--- src/rtl/multiply_signed_ctrl.sv ---
// Signed/unsigned sequencing stage around the 32-bit shift-add multiply core:
// converts operands to magnitudes, runs the core, and re-applies the result sign.
module multiply_signed_ctrl #(
    parameter int WIDTH = 32
) (
    input  logic                 clk,
    input  logic                 reset,
    input  logic                 start,
    input  logic                 signed_op,
    input  logic [WIDTH-1:0]     a,
    input  logic [WIDTH-1:0]     b,
    input  logic                 flush,
    output logic                 busy,
    output logic                 valid,
    output logic [WIDTH-1:0]     hi,
    output logic [WIDTH-1:0]     lo,
    output logic                 core_reset,
    output logic [WIDTH-1:0]     core_a,
    output logic [WIDTH-1:0]     core_b,
    input  logic                 core_ready,
    input  logic [2*WIDTH-1:0]   core_product
);

    typedef enum logic [2:0] {
        ST_IDLE = 3'd0,
        ST_LOAD = 3'd1,
        ST_RUN  = 3'd2,
        ST_FIX  = 3'd3,
        ST_DONE = 3'd4
    } state_t;

    localparam logic [WIDTH-1:0]   ONE_W  = {{(WIDTH-1){1'b0}}, 1'b1};
    localparam logic [2*WIDTH-1:0] ONE_2W = {{(2*WIDTH-1){1'b0}}, 1'b1};

    // Two's complement magnitude; the most negative value maps onto itself,
    // which read as unsigned is exactly the required 2^(WIDTH-1).
    function automatic logic [WIDTH-1:0] magnitude(input logic [WIDTH-1:0] v, input logic neg);
        return neg ? (~v + ONE_W) : v;
    endfunction

    function automatic logic [2*WIDTH-1:0] apply_sign(input logic [2*WIDTH-1:0] p, input logic neg);
        return neg ? (~p + ONE_2W) : p;
    endfunction

    state_t               state_r;
    state_t               state_s;
    logic                 accept_s;
    logic                 capture_s;
    logic                 fix_s;
    logic                 neg_a_s;
    logic                 neg_b_s;
    logic                 neg_r;
    logic [2*WIDTH-1:0]   prod_r;
    logic [WIDTH-1:0]     core_a_r;
    logic [WIDTH-1:0]     core_b_r;
    logic [WIDTH-1:0]     hi_r;
    logic [WIDTH-1:0]     lo_r;
    logic                 busy_r;
    logic                 valid_r;
    logic                 core_reset_r;

    // Next-state decode and datapath enables; flush overrides everything.
    always_comb begin
        state_s   = state_r;
        accept_s  = 1'b0;
        capture_s = 1'b0;
        fix_s     = 1'b0;
        neg_a_s   = signed_op & a[WIDTH-1];
        neg_b_s   = signed_op & b[WIDTH-1];
        if (flush) begin
            state_s = ST_IDLE;
        end else begin
            case (state_r)
                ST_IDLE, ST_DONE: begin
                    if (start) begin
                        accept_s = 1'b1;
                        state_s  = ST_LOAD;
                    end else begin
                        state_s = state_r;
                    end
                end
                ST_LOAD: state_s = ST_RUN;
                ST_RUN: begin
                    if (core_ready) begin
                        capture_s = 1'b1;
                        state_s   = ST_FIX;
                    end else begin
                        state_s = ST_RUN;
                    end
                end
                ST_FIX: begin
                    fix_s   = 1'b1;
                    state_s = ST_DONE;
                end
                default: state_s = ST_IDLE;
            endcase
        end
    end

    // State register.
    always_ff @(posedge clk or negedge reset) begin
        if (!reset) begin
            state_r <= ST_IDLE;
        end else begin
            state_r <= state_s;
        end
    end

    // Operand, product and result registers; core_a/core_b change only on accept.
    always_ff @(posedge clk or negedge reset) begin
        if (!reset) begin
            core_a_r <= {WIDTH{1'b0}};
            core_b_r <= {WIDTH{1'b0}};
            neg_r    <= 1'b0;
            prod_r   <= {(2*WIDTH){1'b0}};
            hi_r     <= {WIDTH{1'b0}};
            lo_r     <= {WIDTH{1'b0}};
        end else begin
            if (accept_s) begin
                core_a_r <= magnitude(a, neg_a_s);
                core_b_r <= magnitude(b, neg_b_s);
                neg_r    <= neg_a_s ^ neg_b_s;
            end
            if (capture_s) begin
                prod_r <= core_product;
            end
            if (fix_s) begin
                {hi_r, lo_r} <= apply_sign(prod_r, neg_r);
            end
        end
    end

    // Handshake flags registered from the next state so they track the state exactly.
    always_ff @(posedge clk or negedge reset) begin
        if (!reset) begin
            busy_r       <= 1'b0;
            valid_r      <= 1'b0;
            core_reset_r <= 1'b1;
        end else begin
            busy_r       <= (state_s == ST_LOAD) || (state_s == ST_RUN) || (state_s == ST_FIX);
            valid_r      <= (state_s == ST_DONE);
            core_reset_r <= (state_s != ST_RUN);
        end
    end

    assign busy       = busy_r;
    assign valid      = valid_r;
    assign hi         = hi_r;
    assign lo         = lo_r;
    assign core_reset = core_reset_r;
    assign core_a     = core_a_r;
    assign core_b     = core_b_r;

endmodule

--- config.mk ---
export PLATFORM = ihp-sg13g2
export DESIGN_NAME = multiply_signed_ctrl
export DESIGN_NICKNAME = d
export VERILOG_FILES = /design/src/rtl/multiply_signed_ctrl.sv
export SDC_FILE = /design/constraint.sdc
export NUM_CORES = 1
export LEC_CHECK = 0
export ABC_AREA = 1
export ABC_CLOCK_PERIOD_IN_PS = 2700
export BUFFER_PORTS_ARGS = -buffer_cell sg13g2_buf_2
export CORE_UTILIZATION = 25
export CTS_CLUSTER_DIAMETER = 200
export DETAILED_ROUTE_END_ITERATION = 12
export GPL_ROUTABILITY_DRIVEN = 1
export GPL_TIMING_DRIVEN = 0
export PLACE_DENSITY = 0.48
export SLEW_MARGIN = 10
export SYNTH_ARGS = -nofsm -noshare
export SYNTH_HDL_FRONTEND = slang
export SYNTH_SLANG_ARGS = --single-unit
--- constraint.sdc ---
create_clock -name clk -period 2.7 [get_ports clk]
set_clock_uncertainty 0.05 [all_clocks]
set_input_delay 0.54 -clock clk [delete_from_list [all_inputs] [get_ports clk]]
set_output_delay 0.54 -clock clk [all_outputs]
set_load 0.01 [all_outputs]
--- ihp-sg13g2_excerpts/config.mk ---
# Excerpt of ihp-sg13g2/config.mk
# A value set with ?= is a default, which the design's own settings replace.
export DONT_USE_CELLS += \
sg13g2_lgcp_1 \
sg13g2_sighold \
sg13g2_slgcp_1 \
sg13g2_dfrbp_2
export CORE_MARGIN ?= 17.5
export PLACE_DENSITY ?= 0.65
export MIN_ROUTING_LAYER    ?= Metal2
export MAX_ROUTING_LAYER    ?= Metal5
--- ihp-sg13g2_excerpts/tech.lef ---
# Excerpt of ihp-sg13g2/lef/sg13g2_tech.lef
LAYER Metal1
  TYPE ROUTING ;
  DIRECTION HORIZONTAL ;
  PITCH 0.42 ;
  WIDTH 0.16 ;
END Metal1
LAYER Metal2
  TYPE ROUTING ;
  DIRECTION VERTICAL ;
  PITCH 0.48 ;
  WIDTH 0.20 ;
END Metal2
LAYER Metal3
  TYPE ROUTING ;
  DIRECTION HORIZONTAL ;
  PITCH 0.42 ;
  WIDTH 0.20 ;
END Metal3
LAYER Metal4
  TYPE ROUTING ;
  DIRECTION VERTICAL ;
  PITCH 0.48 ;
  WIDTH 0.20 ;
END Metal4
LAYER Metal5
  TYPE ROUTING ;
  DIRECTION HORIZONTAL ;
  PITCH 0.42 ;
  WIDTH 0.20 ;
END Metal5
# Excerpt of ihp-sg13g2/lef/sg13g2_stdcell.lef
SITE CoreSite
  CLASS CORE ;
  SIZE 0.48 BY 3.78 ;
END CoreSite
--- ihp-sg13g2_excerpts/setRC.tcl ---
# Excerpt of ihp-sg13g2/setRC.tcl
# kohm/um and pF/um, for estimates until the routed wires are extracted.
set_layer_rc -layer Metal2 -resistance 2.53519E-03 -capacitance 1.69121E-04
set_layer_rc -layer Metal3 -resistance 1.54329E-03 -capacitance 1.82832E-04
set_layer_rc -layer Metal4 -resistance 6.31424E-04 -capacitance 1.66454E-04
set_layer_rc -layer Metal5 -resistance 6.84051E-04 -capacitance 8.57431E-05
set_wire_rc -signal -resistance 2.07259E-03 -capacitance 1.73072E-04
set_wire_rc -clock -resistance 2.48603E-03 -capacitance 1.44812E-04
--- ihp-sg13g2_excerpts/cells.lib ---
/* Parts of the Liberty data used for synthesis and timing (excerpt, values as in the source). It
   holds, for a selection of cell families, the type with the most total area after synthesis (run
   1). Some cells of the worst setup path after layout (run 1) are included. Some of that path's
   arcs have their delay table, with only the index points near the path's slews and loads. Further
   tables are examples, with their first few index points only. Other cells, attributes and tables
   are omitted. */
/* ihp-sg13g2/lib/sg13g2_stdcell_typ_1p20V_25C.lib */
library (sg13g2_stdcell_typ_1p20V_25C) {
  delay_model : table_lookup;
  capacitive_load_unit (1,pf);
  leakage_power_unit : "1pW";
  time_unit : "1ns";
  voltage_unit : "1V";
  nom_temperature : 25;
  nom_voltage : 1.2;
  operating_conditions (sg13g2_stdcell_typ_1p20V_25C) {
    process : 1;
    temperature : 25;
    voltage : 1.2;
  }
  power_lut_template (POWER_7x7ds1) {
    variable_1 : input_transition_time;
    variable_2 : total_output_net_capacitance;
  }
  lu_table_template (TIMING_DELAY_7x7ds1) {
    variable_1 : input_net_transition;
    variable_2 : total_output_net_capacitance;
  }
  power_lut_template (passive_POWER_7x1ds1) {
    variable_1 : input_transition_time;
  }
  cell (sg13g2_a21oi_1) {
    area : 9.072;
    cell_leakage_power : 114.477;
    pin (Y) {
      direction : "output";
      function : "!((A1*A2)+B1)";
      internal_power () {
        related_pin : "B1";
        rise_power (POWER_7x7ds1) {
          index_1 ("0.0186, 0.0966");
          index_2 ("0.001, 0.0234, 0.039");
          values ( \
            "0.00220478, 0.00264468, 0.0026041", \
            "0.00214634, 0.00240001, 0.00244723" \
          );
        }
      }
    }
    pin (A1) {
      direction : "input";
      capacitance : 0.00301392;
    }
    pin (A2) {
      direction : "input";
      capacitance : 0.00304949;
    }
    pin (B1) {
      direction : "input";
      capacitance : 0.00287829;
    }
  }
  cell (sg13g2_buf_4) {
    area : 14.5152;
    pin (X) {
      direction : "output";
      function : "A";
      timing () {
        related_pin : "A";
        timing_sense : positive_unate;
        timing_type : combinational;
        cell_fall (TIMING_DELAY_7x7ds1) {
          index_1 ("0.0966, 0.174, 0.3294");
          index_2 ("0.001, 0.0936");
          values ( \
            "0.0998451, 0.165055", \
            "0.124525, 0.191821", \
            "0.159644, 0.231784" \
          );
        }
      }
    }
    pin (A) {
      direction : "input";
      capacitance : 0.00370215;
    }
  }
  cell (sg13g2_dfrbpq_1) {
    area : 48.9888;
    cell_leakage_power : 510.516;
    pin (Q) {
      direction : "output";
      function : "IQ";
    }
    pin (CLK) {
      direction : "input";
      capacitance : 0.00276968;
      internal_power () {
        rise_power (passive_POWER_7x1ds1) {
          index_1 ("0.0186, 0.0966");
          values ( \
            "0.0110468, 0.0106605" \
          );
        }
      }
    }
    pin (D) {
      direction : "input";
      capacitance : 0.00141962;
    }
    pin (RESET_B) {
      direction : "input";
      capacitance : 0.00508666;
    }
    ff (IQ,IQN) {
      clear : "RESET_B'";
      clocked_on : "CLK";
      next_state : "D";
    }
  }
  cell (sg13g2_dfrbpq_2) {
    area : 50.8032;
    pin (Q) {
      direction : "output";
      function : "IQ";
      timing () {
        related_pin : "CLK";
        timing_sense : non_unate;
        timing_type : rising_edge;
        cell_fall (TIMING_DELAY_7x7ds1) {
          index_1 ("0.0186, 0.0966");
          index_2 ("0.001, 0.0468, 0.078");
          values ( \
            "0.166796, 0.229169, 0.264228", \
            "0.204373, 0.266674, 0.301771" \
          );
        }
      }
    }
    pin (CLK) {
      direction : "input";
      capacitance : 0.00277906;
    }
    pin (D) {
      direction : "input";
      capacitance : 0.00142328;
    }
    pin (RESET_B) {
      direction : "input";
      capacitance : 0.00513072;
    }
    ff (IQ,IQN) {
      clear : "RESET_B'";
      clocked_on : "CLK";
      next_state : "D";
    }
  }
  cell (sg13g2_nand2_1) {
    area : 7.2576;
    pin (Y) {
      direction : "output";
      function : "!(A*B)";
      timing () {
        related_pin : "A";
        timing_sense : negative_unate;
        timing_type : combinational;
        cell_rise (TIMING_DELAY_7x7ds1) {
          index_1 ("0.0186, 0.0966, 0.174, 0.3294");
          index_2 ("0.001, 0.0234");
          values ( \
            "0.022718, 0.0868603", \
            "0.0437056, 0.129513", \
            "0.0541793, 0.163308", \
            "0.0673349, 0.215685" \
          );
        }
      }
    }
    pin (A) {
      direction : "input";
      capacitance : 0.00288593;
    }
    pin (B) {
      direction : "input";
      capacitance : 0.00297812;
    }
  }
  cell (sg13g2_nand4_1) {
    area : 10.8864;
    pin (Y) {
      direction : "output";
      function : "!(A*B*C*D)";
      timing () {
        related_pin : "B";
        timing_sense : negative_unate;
        timing_type : combinational;
        cell_fall (TIMING_DELAY_7x7ds1) {
          index_1 ("0.0966, 0.174, 0.3294, 0.6408");
          index_2 ("0.001, 0.0234, 0.039");
          values ( \
            "0.0971045, 0.281225, 0.404159", \
            "0.115536, 0.311595, 0.435433", \
            "0.142168, 0.366828, 0.495835", \
            "0.179651, 0.458491, 0.602686" \
          );
        }
      }
    }
    pin (A) {
      direction : "input";
      capacitance : 0.00287103;
    }
    pin (B) {
      direction : "input";
      capacitance : 0.00301034;
    }
    pin (C) {
      direction : "input";
      capacitance : 0.00302907;
    }
    pin (D) {
      direction : "input";
      capacitance : 0.00299934;
    }
  }
  cell (sg13g2_nor2_1) {
    area : 7.2576;
    cell_leakage_power : 82.9235;
    pin (Y) {
      direction : "output";
      function : "!(A+B)";
    }
    pin (A) {
      direction : "input";
      capacitance : 0.00304068;
    }
    pin (B) {
      direction : "input";
      capacitance : 0.00291906;
    }
  }
  cell (sg13g2_nor3_2) {
    area : 16.3296;
    pin (Y) {
      direction : "output";
      function : "!(A+B+C)";
      timing () {
        related_pin : "B";
        timing_sense : negative_unate;
        timing_type : combinational;
        cell_rise (TIMING_DELAY_7x7ds1) {
          index_1 ("0.0186, 0.0966, 0.174");
          index_2 ("0.001, 0.0468");
          values ( \
            "0.0646975, 0.269395", \
            "0.0892436, 0.298488", \
            "0.103805, 0.324675" \
          );
        }
      }
    }
    pin (A) {
      direction : "input";
      capacitance : 0.00575969;
    }
    pin (B) {
      direction : "input";
      capacitance : 0.0057518;
    }
    pin (C) {
      direction : "input";
      capacitance : 0.00557185;
    }
  }
  cell (sg13g2_xnor2_1) {
    area : 14.5152;
    cell_leakage_power : 194.767;
    pin (Y) {
      direction : "output";
      function : "!(A^B)";
    }
    pin (A) {
      direction : "input";
      capacitance : 0.00562179;
    }
    pin (B) {
      direction : "input";
      capacitance : 0.00508831;
    }
  }
}
# Word level (Yosys, flattened, before mapping)
# Cells that the tools add are included.
[word_totals]
ff_bits = 199
out_inout_bits = 131
[classes]
n_addsub = 3
n_eq_ne = 9
mux = 15
bitwise_logic = 6
n_reduce_logical = 4
[ops]
columns = ["operator", "count"]
rows = [
  ["adder 32 x 1 -> 32 bit (second input constant)", 2],
  ["adder 64 x 1 -> 64 bit (second input constant)", 1],
  ["2-to-1 mux 32 bit", 2],
  ["2-to-1 mux 64 bit", 1],
  ["inverter 32 bit", 2],
  ["inverter 64 bit", 1],
  ["== test 3 x 2 -> 1 bit (second input constant)", 4],
  ["one-hot mux 3 bit (4 select lines)", 1],
  ["2-to-1 mux 1 bit", 9],
  ["== test 3 x 1 -> 1 bit (second input constant)", 2],
  ["== test 3 bit (second input constant)", 2],
  ["2-to-1 mux 3 bit", 2],
  ["logical NOT 3 bit", 1],
  ["!= test 3 x 2 -> 1 bit (second input constant)", 1],
  ["bitwise AND 1 bit", 2],
  ["logical OR 1 bit", 2],
  ["OR reduction 2 bit", 1],
  ["XOR 1 bit", 1],
]

# Logic depth before layout (Yosys ltp)
# Gate-level depths: netlist (run 1).
[depth]
ltp_word = 7
ltp_mapped = 22

# Worst setup path after synthesis (run 1)
# No wires, ideal clock.
[synth_path]
kind = "input port to flip-flop"
startpoint = "input port a[3]"
endpoint = "register core_a_r[31], in the netlist core_a[31]"
setup_ps = 130
arrival_time_ps = 2331
required_time_ps = 2520
slack_ps = 190
cell_stages = 21
n_path_buf = 0
cell_sequence = "inv_1 -> nand4_1 -> nor2_1 -> nand2b_1 -> nor2_2 -> nand3b_1 -> nor2_2 -> nand2b_1 -> nor2b_2 -> nand2_2 -> nor2_2 -> nand2_1 -> nor2_1 -> inv_1 -> nor2_2 -> nand3_1 -> nor3_2 -> nand3_1 -> o21ai_1 -> nand2_1 -> o21ai_1"
[synth_via]
elab_chain_cells = 3
[synth_lines]
columns = ["element", "line", "rtl"]
rows = [
  ["start, declared", "10", "input logic [WIDTH-1:0] a,"],
  ["inverter 32 bit", "38", "return neg ? (~v + ONE_W) : v;"],
  ["adder 32 x 1 -> 32 bit", "38", ""],
  ["2-to-1 mux 32 bit", "38", ""],
  ["end signal, assigned", "112", "core_a_r <= {WIDTH{1'b0}};"],
  ["end signal, assigned", "120", "core_a_r <= magnitude(a, neg_a_s);"],
  ["end, declared", "54", "logic [WIDTH-1:0] core_a_r;"],
]
# Every way passes these cells.
# A chain may end at the register's enable or synchronous reset.

# Worst setup path after layout (run 1)
[layout_path]
startpoint = "register prod_r[0]"
endpoint = "register hi_r[28], in the netlist hi[28]"
[layout_via]
elab_chain_cells = 3
[layout_lines]
columns = ["element", "line", "rtl"]
rows = [
  ["start, declared", "53", "logic [2*WIDTH-1:0] prod_r;"],
  ["start signal, assigned", "115", "prod_r <= {(2*WIDTH){1'b0}};"],
  ["start signal, assigned", "125", "prod_r <= core_product;"],
  ["inverter 64 bit", "42", "return neg ? (~p + ONE_2W) : p;"],
  ["adder 64 x 1 -> 64 bit", "42", ""],
  ["2-to-1 mux 64 bit", "42", ""],
  ["end signal, assigned", "116", "hi_r <= {WIDTH{1'b0}};"],
  ["end signal, assigned", "128", "{hi_r, lo_r} <= apply_sign(prod_r, neg_r);"],
  ["end, declared", "56", "logic [WIDTH-1:0] hi_r;"],
]
# Every way passes these cells.

# Use of the excerpt's cells after synthesis (run 1)
[synth_cell_usage]
columns = ["cell_type", "count", "total_area_um2"]
rows = [
  ["dfrbpq_1", 198, 9699.8],
  ["a21oi_1", 174, 1578.5],
  ["nor2_1", 211, 1531.4],
  ["xnor2_1", 73, 1059.6],
  ["nand2_1", 98, 711.2],
  ["nand4_1", 15, 163.3],
  ["nor3_2", 7, 114.3],
  ["buf_4", 3, 43.5],
  ["types not in the excerpt (23)", 340, 3175.1],
  ["total", 1119, 18076.8],
]

# Worst setup path after layout (run 1), arc by arc
# Extracted parasitics: loads include the wires, and delays are computed at the effective capacitance, not at the whole load.
[layout_path_start]
kind = "flip-flop to flip-flop"
launch_clk_at_ns = 0.3787
[layout_path_arcs]
columns = ["cell_type", "pins", "edge_in_out", "wire_delay_in_ns", "input_transition_ns", "fanout", "load_pF", "cell_delay_ns"]
rows = [
  ["dfrbpq_2", "CLK -> Q", "rise -> fall", 0.0000, 0.0280, 3, 0.0136, 0.1885],
  ["nor2_2", "A -> Y", "fall -> rise", 0.0002, 0.0340, 3, 0.0138, 0.0830],
  ["nand4_1", "A -> Y", "rise -> fall", 0.0002, 0.0740, 2, 0.0110, 0.1581],
  ["nor3_2", "B -> Y", "fall -> rise", 0.0001, 0.1550, 3, 0.0135, 0.1598],
  ["nand4_1", "A -> Y", "rise -> fall", 0.0003, 0.1272, 1, 0.0060, 0.1334],
  ["buf_4", "A -> X", "fall -> fall", 0.0001, 0.1134, 2, 0.0173, 0.1166],
  ["nor3_2", "B -> Y", "fall -> rise", 0.0006, 0.0307, 5, 0.0250, 0.1761],
  ["nand4_1", "B -> Y", "rise -> fall", 0.0006, 0.1871, 1, 0.0058, 0.1601],
  ["buf_4", "A -> X", "fall -> fall", 0.0001, 0.1153, 3, 0.0187, 0.1183],
  ["nor3_2", "B -> Y", "fall -> rise", 0.0003, 0.0317, 4, 0.0184, 0.1466],
  ["nand4_1", "A -> Y", "rise -> fall", 0.0003, 0.1475, 1, 0.0038, 0.1201],
  ["buf_2", "A -> X", "fall -> fall", 0.0000, 0.0972, 2, 0.0193, 0.1224],
  ["nor3_2", "B -> Y", "fall -> rise", 0.0005, 0.0431, 2, 0.0156, 0.1379],
  ["buf_8", "A -> X", "rise -> rise", 0.0002, 0.1302, 8, 0.0368, 0.1185],
  ["nand3_1", "A -> Y", "rise -> fall", 0.0007, 0.0354, 2, 0.0122, 0.1188],
  ["nand2_2", "A -> Y", "fall -> rise", 0.0002, 0.1260, 4, 0.0207, 0.0851],
  ["nand3_1", "B -> Y", "rise -> fall", 0.0004, 0.0776, 1, 0.0045, 0.0953],
  ["nand2_1", "A -> Y", "fall -> rise", 0.0000, 0.0659, 1, 0.0043, 0.0468],
  ["nand3_1", "A -> Y", "rise -> fall", 0.0000, 0.0362, 1, 0.0080, 0.0930],
  ["nand2_1", "A -> Y", "fall -> rise", 0.0001, 0.1052, 1, 0.0035, 0.0549],
]
[layout_capture]
arrival_time_ns = 2.8171
required_time_ns = 2.9142
slack_ns = 0.0971

==> impl_metrics.toml, run 1 <==
[status]
status = "complete, but fails checks"
violations = "max-fanout violations"

[placement]
routabilityCongestion = 0.587
io_buffers = 264
hpwlAfterDp_mm = 43.0
place_inst = 1470

[cts]
clockRootBuffer = "buf_8"
cts_buffer_depth = 3
cts_hold_buf = 0
cts_tree = "done"
clk_latency_ns = 0.39
cts.htree.levels = 5
cts_buffers = 49
cts.clk_slew.worst_paths_ns = 0.03
cts_sinks = 198

[setup_path]
worstSetupPathType = "reg -> reg"
worstReg2RegStart = "prod_r[0]"
critPathLaunchType = "flop"
crit_path_end_kind = "flop"
path_max_fanout = 8
critPathCapture = "hi[28]"
worstPathArrival_ns = 2.82
r2r-end = "hi[28]"
cp-startpoint = "prod_r[0]"
required_ns = 2.91
worstRegToRegCells = 19
rrSetupSlack_ns = 0.1

[global_route]
antenna_found_initial = 0
grtUsageTotal = 0.0743
first_global_vias = 9586
grt_overflow_total = 0
grt_pass1_wl_mm = 75.8
grt_max_degree = 17

[floorplanning]
initial_core_util = 0.255
coreArea_mm2 = 0.0710
ios = 265
die_h_um = 304
std_cell_rows = 70
tap_cells = 0
die-area_mm2 = 0.0924
die_x_um = 304

[synth]
yosysUniqueCellTypes = 31
synth.cell_area_mm2 = 0.0181
synth_area_leaders = "dfrbpq_1 (54%), a21oi_1 (8.7%), nor2_1 (8.5%), xnor2_1 (5.9%), nand2_1 (3.9%)"
synth_top_area_frac = 0.537
synth_top_area_cell = "dfrbpq_1"
synth_warnings = 1
ys_seq_area_frac = 0.537
ys_ff_latch = 198
syn_avg_cell_area_um2 = 16.2
synth_nets = 1253
syn_inst = 1119

[power]
ir_drop_v = 0.00762
p_seq_frac = 0.527
swShare = 0.255
intPower_w = 0.00840
p_leak_nw = 3100
cellPowerDensity_mw_per_mm2 = 490
power_frac_clock = 0.242
p_switching_w = 0.00288
power_frac_comb = 0.230

[layout]
layout-drive-gt1-share = 0.232
area_growth_pct = 27.4
final_cells = 1567
layout_common_cells = "buf_2 (267), nor2_1 (208), dfrbpq_1 (196)"
utilization = 0.324
diodes = 0
nets = 1697
final_common_cell = "buf_2"

[timing]
maxSlewHeadroom = 0.859
finalCritPeriodShare = 0.964
drv_fanout = 1
worst_pin_slew_ns = 0.353
slew_violations = 0
fmax_mhz = 384
setup_viol = 0
post-route-min-period_ns = 2.60
grt_setup_unrepaired = "true"
hold_viol = 0
hold_slack_ns = 0.240

[drt]
viasPerCell = 5.70
drtIter0Drc = 391
route.vias.total = 8928
routed_wl_mm = 52.9
drcViolationCount = 0
ant_nets = 0
wl_metal2_mm = 25.6
dr_wl_metal4_um = 465
wire_per_inst_um = 33.8
dr.pass1.iters = 5
wl_metal3_mm = 26.9

[flow_run]
max-cap-violations = 0

[worst_hold_path]
hp-class = "reg -> reg"
-- power groups by stage --
stage | Clock (W) | Sequential [W] | Combinational, W
floorplan | 0 | 0.00602 | 0.00124
global placement | 0 | 0.00601 | 0.00254
detailed placement | 0 | 0.00598 | 0.00261
CTS | 0.00277 | 0.00596 | 0.00263
global route | 0.00291 | 0.00605 | 0.00291
finish | 0.00274 | 0.00596 | 0.00260
-- worst max-delay path, cell delays in order (launching register included) --
cell and delay [ns]:
dfrbpq_2 0.19, nor2_2 0.08, nand4_1 0.16, nor3_2 0.16
nand4_1 0.13, buf_4 0.12, nor3_2 0.18, nand4_1 0.16
buf_4 0.12, nor3_2 0.15, nand4_1 0.12, buf_2 0.12
nor3_2 0.14, buf_8 0.12, nand3_1 0.12, nand2_2 0.09
nand3_1 0.10, nand2_1 0.05, nand3_1 0.09, nand2_1 0.05
-- worst min path at each step --
| stage | endpoint | from | depth (start not counted) |
|---|---|---|---|
| after detailed placement | core_a[29] | core_a[29] | 2 |
| after global routing | prod_r[34] | core_product[34] | 3 |
| after global placement | core_b[28] | core_b[28] | 2 |
| after CTS | core_a[29] | core_a[29] | 2 |
| after floorplan | prod_r[63] | prod_r[63] | 2 |
| final | core_a[28] | core_a[28] | 2 |
-- state kept, by name, summed over array words and instances, names as in the netlist --
name,count
prod_r,64
core_a,32
core_b,32
hi,32
lo,32
state_r,3
busy,1
core_reset,1
neg_r,1
-- cells in the mapped netlist, drive strengths merged --
master / n
mux2: 27
dfrbpq: 198
xor2: 32
nor2b: 3
nand3: 44
nor3: 20
o21ai: 35
nand4: 15
nand2b: 15
nor2: 220
nand2: 103
nand3b: 3
nor4: 6
xnor2: 73
and2: 1
inv: 90
a21oi: 175
a21o: 3
a22oi: 2
and3: 1
buf: 53
-- cell families (layout without fill, tap and decap cells) --
logic type | count (synthesis) | in the layout | share of synthesized area
simple gates | 431 | 431 | 0.193
compound gates | 215 | 215 | 0.109
flops | 198 | 198 | 0.537
buf+inv | 143 | 591 | 0.0500
xor+xnor | 105 | 105 | 0.0843
mux | 27 | 27 | 0.0272
-- cell type report --
cell class / count / area (um^2)
Inverter: 90 / 497
Clock buffer: 49 / 1500
Clock inverter: 6 / 32.7
Fill cell: 4783 / 48000
Multi-Input combinational cell: 778 / 7520
Sequential cell: 198 / 9700
Timing Repair Buffer: 393 / 3370
Buffer: 53 / 408
-- per-layer routing --
metal / global-route usage / share of wire
Metal2: 0.163 / 0.48
Metal3: 0.136 / 0.51
Metal4: 0.0000922 / 0.0088
Metal5: 0 / 0
-- what timing repair did --
action,in CTS,in global routing
setup endpoints to repair,21,32
hold endpoints to repair,0,0
pin swaps,3,25
gates resized for setup,0,17
gates cloned,0,0
setup buffers,6,36
-- metrics by stage --
stage | setup TNS, ns | cell area, um^2 | worst slack (ns) | power (W)
after CTS | 0 | 22700 | 0.000612 | 0.0114
after detailed placement | -6.03 | 21100 | -0.468 | 0.00860
after global placement | -150.48 | 20500 | -0.917 | 0.00854
after global routing | -0.632 | 23000 | -0.118 | 0.0119
after floorplan | 0 | 18100 | 0.190 | 0.00725
final | 0 | 23000 | 0.0971 | 0.0113
Note: power is estimated with default switching activity, not from simulation.
==> inputs of run 2 (changes only) <==
ABC_AREA = unset   (was 1)
CAP_MARGIN = 10   (was unset)
CORE_UTILIZATION = 55   (was 25)
PLACE_DENSITY = 0.87   (was 0.48)
==> run 2 against run 1 <==
The flow still finishes with violations (max-fanout violations). Register-to-register slack gained 0.64 ns. Via count grew 12%. Fmax grew 33%. Critical path depth shrank 10. Global-route usage grew 5.8 points. Total power shrank 3.0%. Critical path type unchanged.
==> impl_metrics.toml, run 2 <==
[status]
status = "complete, but fails checks"
violations = "max-fanout violations"

[setup_path]
worstSetupPathType = "reg -> reg"
crit_path_end_kind = "flop"
worstPathArrival_ns = 2.17
cp_slowest_cell = "nand4_1"
critPathLaunchType = "flop"
worstPathCellList = "nor4_1 > and2_1 > buf_2 > buf_1 > and3_1 > buf_2 > nand4_1 > and4_1 > or3_1"
cp_common_cell = "buf_2"
max_stage_delay_ns = 0.30
crit_buf_inv = 3
path_max_fanout = 8
required_ns = 2.91
crit_family = "simple AND/OR/NAND/NOR gates"

[synth]
synthMostInstantiatedCell = "dfrbpq_1"
syn_inst = 1111
ys_seq_area_frac = 0.507
synth_top_area_frac = 0.507
yosys.area_share.simple = 0.207
synth_nets = 1245
synthFlopType = "dfrbpq_1"
synth.cell_area_mm2 = 0.0191
synth-compound-area-share = 0.0918
synth_top_area_cell = "dfrbpq_1"
yosys-top-cells-count = "dfrbpq_1 (198), nor2_1 (109), a21oi_1 (102)"
ys_ff_latch = 198
synth_area_leaders = "dfrbpq_1 (51%), mux2_1 (7.8%), a21oi_1 (4.8%), xor2_1 (4.2%), nor2_1 (4.1%)"
syn_avg_cell_area_um2 = 17.2
synth_warnings = 1
synthMuxAreaShare = 0.0777
synth-xor-area-share = 0.0735
synth_comb_area_leader = "simple AND/OR/NAND/NOR gates"
yosysUniqueCellTypes = 32

[floorplanning]
die-area_mm2 = 0.0491
die_x_um = 222
std_cell_rows = 48
coreArea_mm2 = 0.0338
tap_cells = 0
ios = 265
initial_core_util = 0.567
die_h_um = 222

[timing]
post-route-min-period_ns = 1.96
hold_viol = 0
slew_violations = 0
worst_pin_slew_ns = 0.397
fmax_mhz = 510
grt_setup_unrepaired = "false"
maxSlewHeadroom = 0.842
setup_viol = 0
fin_setup_tns_ns = 0
finalCritPeriodShare = 0.726
drv_fanout = 1

[layout]
layout-drive-gt1-share = 0.217
top_register = "prod_r"
nFillCells = 1508
diodes = 0
area_growth_pct = 24.1
nets = 1653
largest_reg_flops = 64
final_common_cell = "buf_2"
layout_common_cells = "buf_2 (271), dfrbpq_1 (198), buf_1 (174)"

[drt]
wl_metal2_mm = 24.1
top_layer = "Metal5"
routed_wl_mm = 49.6
dr.pass1.iters = 5
dr_wl_metal4_mm = 3.00
ant_nets = 0
drtIter0Drc = 739
drcViolationCount = 0
route.vias.total = 10000
viasPerCell = 6.58
wl_metal3_mm = 22.4
wire_per_inst_um = 32.5

[flow_run]
max-cap-violations = 0

[cts]
clockRootBuffer = "buf_8"
clk_latency_ns = 0.38
cts.htree.levels = 5
cts_resized = 0
cts_setup_buffers = 0
cts_tree = "done"
cts_buffers = 49
cts_hold_buf = 0
cts_sinks = 198
cts_buffer_depth = 3
cts.clk_slew.worst_paths_ns = 0.03

[power]
power_w = 0.0109
ir_drop_v = 0.00612
p_leak_nw = 802
cellPowerDensity_mw_per_mm2 = 461

[global_route]
grt_max_degree = 17
grtUsageTotal = 0.132
antenna_found_initial = 0
grt_overflow_total = 0
grt_pass1_wl_mm = 74.2
first_global_vias = 10000

[worst_hold_path]
hp-class = "reg -> reg"

[placement]
hpwlAfterDp_mm = 39.1
routabilityCongestion = 0.594
io_buffers = 263
## run 2: cells by family after synthesis
| logic type | count (synthesis) |
|---|---|
| multiplexers | 82 |
| flip-flops | 198 |
| AND/OR/NAND/NOR | 431 |
| buffers and inverters | 114 |
| AO/OA/AOI/OAI | 189 |
| XOR/XNOR | 97 |
## run 2: worst paths after layout
kind                       startpoint    endpoint  slack, ns  depth (start not counted)
hold reg to reg                lo[23]      lo[23]       0.23                          2
setup / recovery            prod_r[7]       hi[6]       0.74                          9
hold / removal                 lo[23]      lo[23]       0.23                          2
max in group asynchronous       reset  prod_r[45]       1.35                          5
min in group asynchronous       reset       hi[5]       0.65                          3
setup reg to reg            prod_r[7]       hi[6]       0.74                          9
## run 2: per-stage QoR
stage               utilization  instance area, um^2  instances  worst slack, ns  hold slack [ns]
detailed placement        0.657                22200       1468            0.537            0.225
global route              0.703                23800       1523            0.643            0.238
global placement          0.637                21500       1374           -0.550            0.221
CTS                       0.703                23800       1523            0.759            0.234
floorplan                     -                19100       1111             1.03            0.237
finish                    0.703                23800       1523            0.739            0.232
## run 2: report_power, final
part,switching (W),internal (W)
Sequential,0.000523,0.00538
Clock,0.000923,0.00177
Combinational,0.00125,0.00110
## run 2: metal layers
layer,global-route usage,up-vias
Metal5,0,-
Metal4,0.00429,19
Metal3,0.211,513
Metal2,0.324,4668
Metal1,-,4827
## run 2: layout make-up
class / instances / area (um^2) / share of cell area
inverter: 24 / 131 / 0.00550
timing repair buffer: 357 / 3070 / 0.129
clock inverter: 6 / 32.7 / 0.00138
multi-input combinational: 799 / 8620 / 0.363
clock buffer: 49 / 1500 / 0.0633
sequential: 198 / 9700 / 0.408
buffer: 90 / 691 / 0.0291
## run 2: worst register-to-register path: cells and delay by family (launching register included)
kind | cells | stage delay (ns)
buffers and inverters | 3 | 0.40
DFF | 1 | 0.23
and+or+nand+nor | 6 | 1.18
==> inputs of run 3 (changes only) <==
ABC_AREA = 1   (was unset)
ABC_CLOCK_PERIOD_IN_PS = 1600   (was 2700)
CORE_UTILIZATION = 49   (was 55)
PLACE_DENSITY = 0.83   (was 0.87)
clock period = 1.6 ns   (was 2.7 ns; I/O delays follow)
==> run 3 against run 2 <==
The run ends with max-fanout violations, negative setup slack unresolved. Non-clock buffer count grew 108. Final cell count grew 10%. Count of clock-buffer cells in the layout grew 1. Core utilization shrank 1.9 points. Final area grew 4.2%. First-iteration DRC count grew 14%. Combinational power grew 98%. Clock power grew 69%. Die area grew 5.0%. Sequential cell count is the same. Sequential share of layout area shrank 1.6 points. Critical path type unchanged.
==> impl_metrics.toml, run 3 (synthesis gave the netlist of run 1 again) <==
[cts]
cts.htree.levels = 5
cts_buffers = 49
clockRootBuffer = "buf_8"
cts_sinks = 198
clk_latency_ns = 0.37
cts_tree = "done"
cts_buffer_depth = 3
cts.clk_slew.worst_paths_ns = 0.03
cts_hold_buf = 0

[status]
status = "complete, but fails checks"
violations = "max-fanout violations, negative setup slack"

[drt]
drtIter0Drc = 845
viasPerCell = 6.17
routed_wl_mm = 53.1
route.vias.total = 10400
wire_per_inst_um = 31.7
drcViolationCount = 0
dr.pass1.iters = 5
ant_nets = 0

[timing]
post-route-min-period_ns = 2.62
hold_viol = 0
finalCritPeriodShare = 1.63
fmax_mhz = 382
drv_fanout = 1
setup_viol = 87
grt_setup_unrepaired = "true"
worst_slack_ns = -1.02
slew_violations = 0
maxSlewHeadroom = 0.832
worst_pin_slew_ns = 0.421

[layout]
layout.area.seq_mm2 = 0.00971
multi_input_area_mm2 = 0.00778
area_growth_pct = 36.9
nets = 1806
diodes = 0
layout_common_cells = "buf_2 (300), buf_1 (218), nor2_1 (196)"
final_common_cell = "buf_2"
layout-drive-gt1-share = 0.299
top_register = "prod_r"
largest_reg_flops = 64
utilization = 0.684
nFillCells = 1598

[floorplanning]
die_x_um = 227
initial_core_util = 0.499
std_cell_rows = 50
coreArea_mm2 = 0.0362
die-area_mm2 = 0.0516
ios = 265
tap_cells = 0
die_h_um = 227

[setup_path]
worstPathArrival_ns = 2.81
worstSetupPathType = "reg -> reg"
path_max_fanout = 3
crit_path_end_kind = "flop"
required_ns = 1.79
critPathLaunchType = "flop"

[placement]
hpwlAfterDp_mm = 36.6
pre_cts_ws_ns = -1.26
io_buffers = 264
routabilityCongestion = 0.603

[global_route]
grtUsageTotal = 0.135
grt_overflow_total = 0
grt_max_degree = 17
grt_pass1_wl_mm = 79.0
antenna_found_initial = 0
first_global_vias = 10500

[power]
power_frac_clock = 0.235
intPower_w = 0.0143
cellPowerDensity_mw_per_mm2 = 780
p_leak_nw = 932
power_w = 0.0193
p_switching_w = 0.00499
power_frac_comb = 0.241
swShare = 0.259
ir_drop_v = 0.0149
p_seq_frac = 0.524

[worst_hold_path]
hp-class = "in -> reg"

[flow_run]
max-cap-violations = 0
## run 3: cell count changes in the layout (fill, tap and decap cells not counted), moves of 32 or more
cell,previous run,this run
nand2_2,0,35
o21ai_1,78,35
mux2_1,82,26
buf_1,174,218
nor2_1,109,196
xnor2_1,41,73
a21oi_1,102,152
inv_1,30,81
## run 3: worst paths after layout
kind | startpoint | endpoint | slack (ns) | cells past startpoint
min in group asynchronous | reset | core_b[24] | 0.39 | 3
hold reg to reg | core_a[29] | core_a[29] | 0.25 | 2
hold / removal | core_product[13] | prod_r[13] | 0.07 | 3
setup / recovery | prod_r[1] | hi[12] | -1.02 | 21
max in group asynchronous | reset | lo[25] | 0.24 | 6
setup reg to reg | prod_r[1] | hi[12] | -1.02 | 21
## run 3: through the flow
step	hold slack (ns)	std cells	instance area [um^2]	TNS (ns)
6_report	0.0735	1677	24700	-53.86
2_1_floorplan	0.230	1119	18200	-25.37
5_1_grt	0.0445	1677	24700	-63.52
4_1_cts	0.0415	1733	24700	-42.86
3_3_place_gp	0.231	1383	20600	-326.04
3_5_place_dp	0.236	1469	21200	-78.78
## run 3: cell type report
class,count,share of cell area
sequential,198,0.392
inverter,90,0.0232
clock buffer,50,0.0611
buffer,52,0.0172
timing repair buffer,503,0.191
multi-input combinational,778,0.314
clock inverter,6,0.00132
## run 3: power groups by stage
stage	Combinational (W)	Clock, W	Sequential, W
2_1_floorplan	0.00211	0	0.0102
3_3_place_gp	0.00408	0	0.0101
3_5_place_dp	0.00430	0	0.0101
4_1_cts	0.00448	0.00455	0.0101
5_1_grt	0.00508	0.00477	0.0102
6_report	0.00465	0.00454	0.0101
## run 3: what timing repair did
item / in CTS / in global routing
gates cloned: 0 / 0
setup buffers: 230 / 110
pin swaps: 63 / 79
resized for setup: 95 / 88
endpoints found under the setup margin: 120 / 160
## run 3: per-layer routing
layer	GRT usage	part of all wire	vias up	routed length, um
Metal3	0.208	0.44	585	23400
Metal5	0	0.0010	-	54
Metal1	-	-	4924	-
Metal4	0.0158	0.071	9	3760
Metal2	0.329	0.49	4835	25900
## run 3: worst max-delay path, cell delays in order, from the launching register on
cell and delay [ns]:
dfrbpq_2 0.19, nor2_2 0.08, nand4_1 0.21, nor3_2 0.16, nand4_1 0.18, buf_1 0.12, nor3_2 0.09, nand4_1 0.13
buf_4 0.12, nor3_2 0.13, nand4_1 0.12, buf_2 0.12, nor3_2 0.15, buf_1 0.11, buf_1 0.07, buf_1 0.07
buf_1 0.07, buf_1 0.06, buf_1 0.07, nor2_2 0.03, xnor2_1 0.10, a21oi_1 0.08
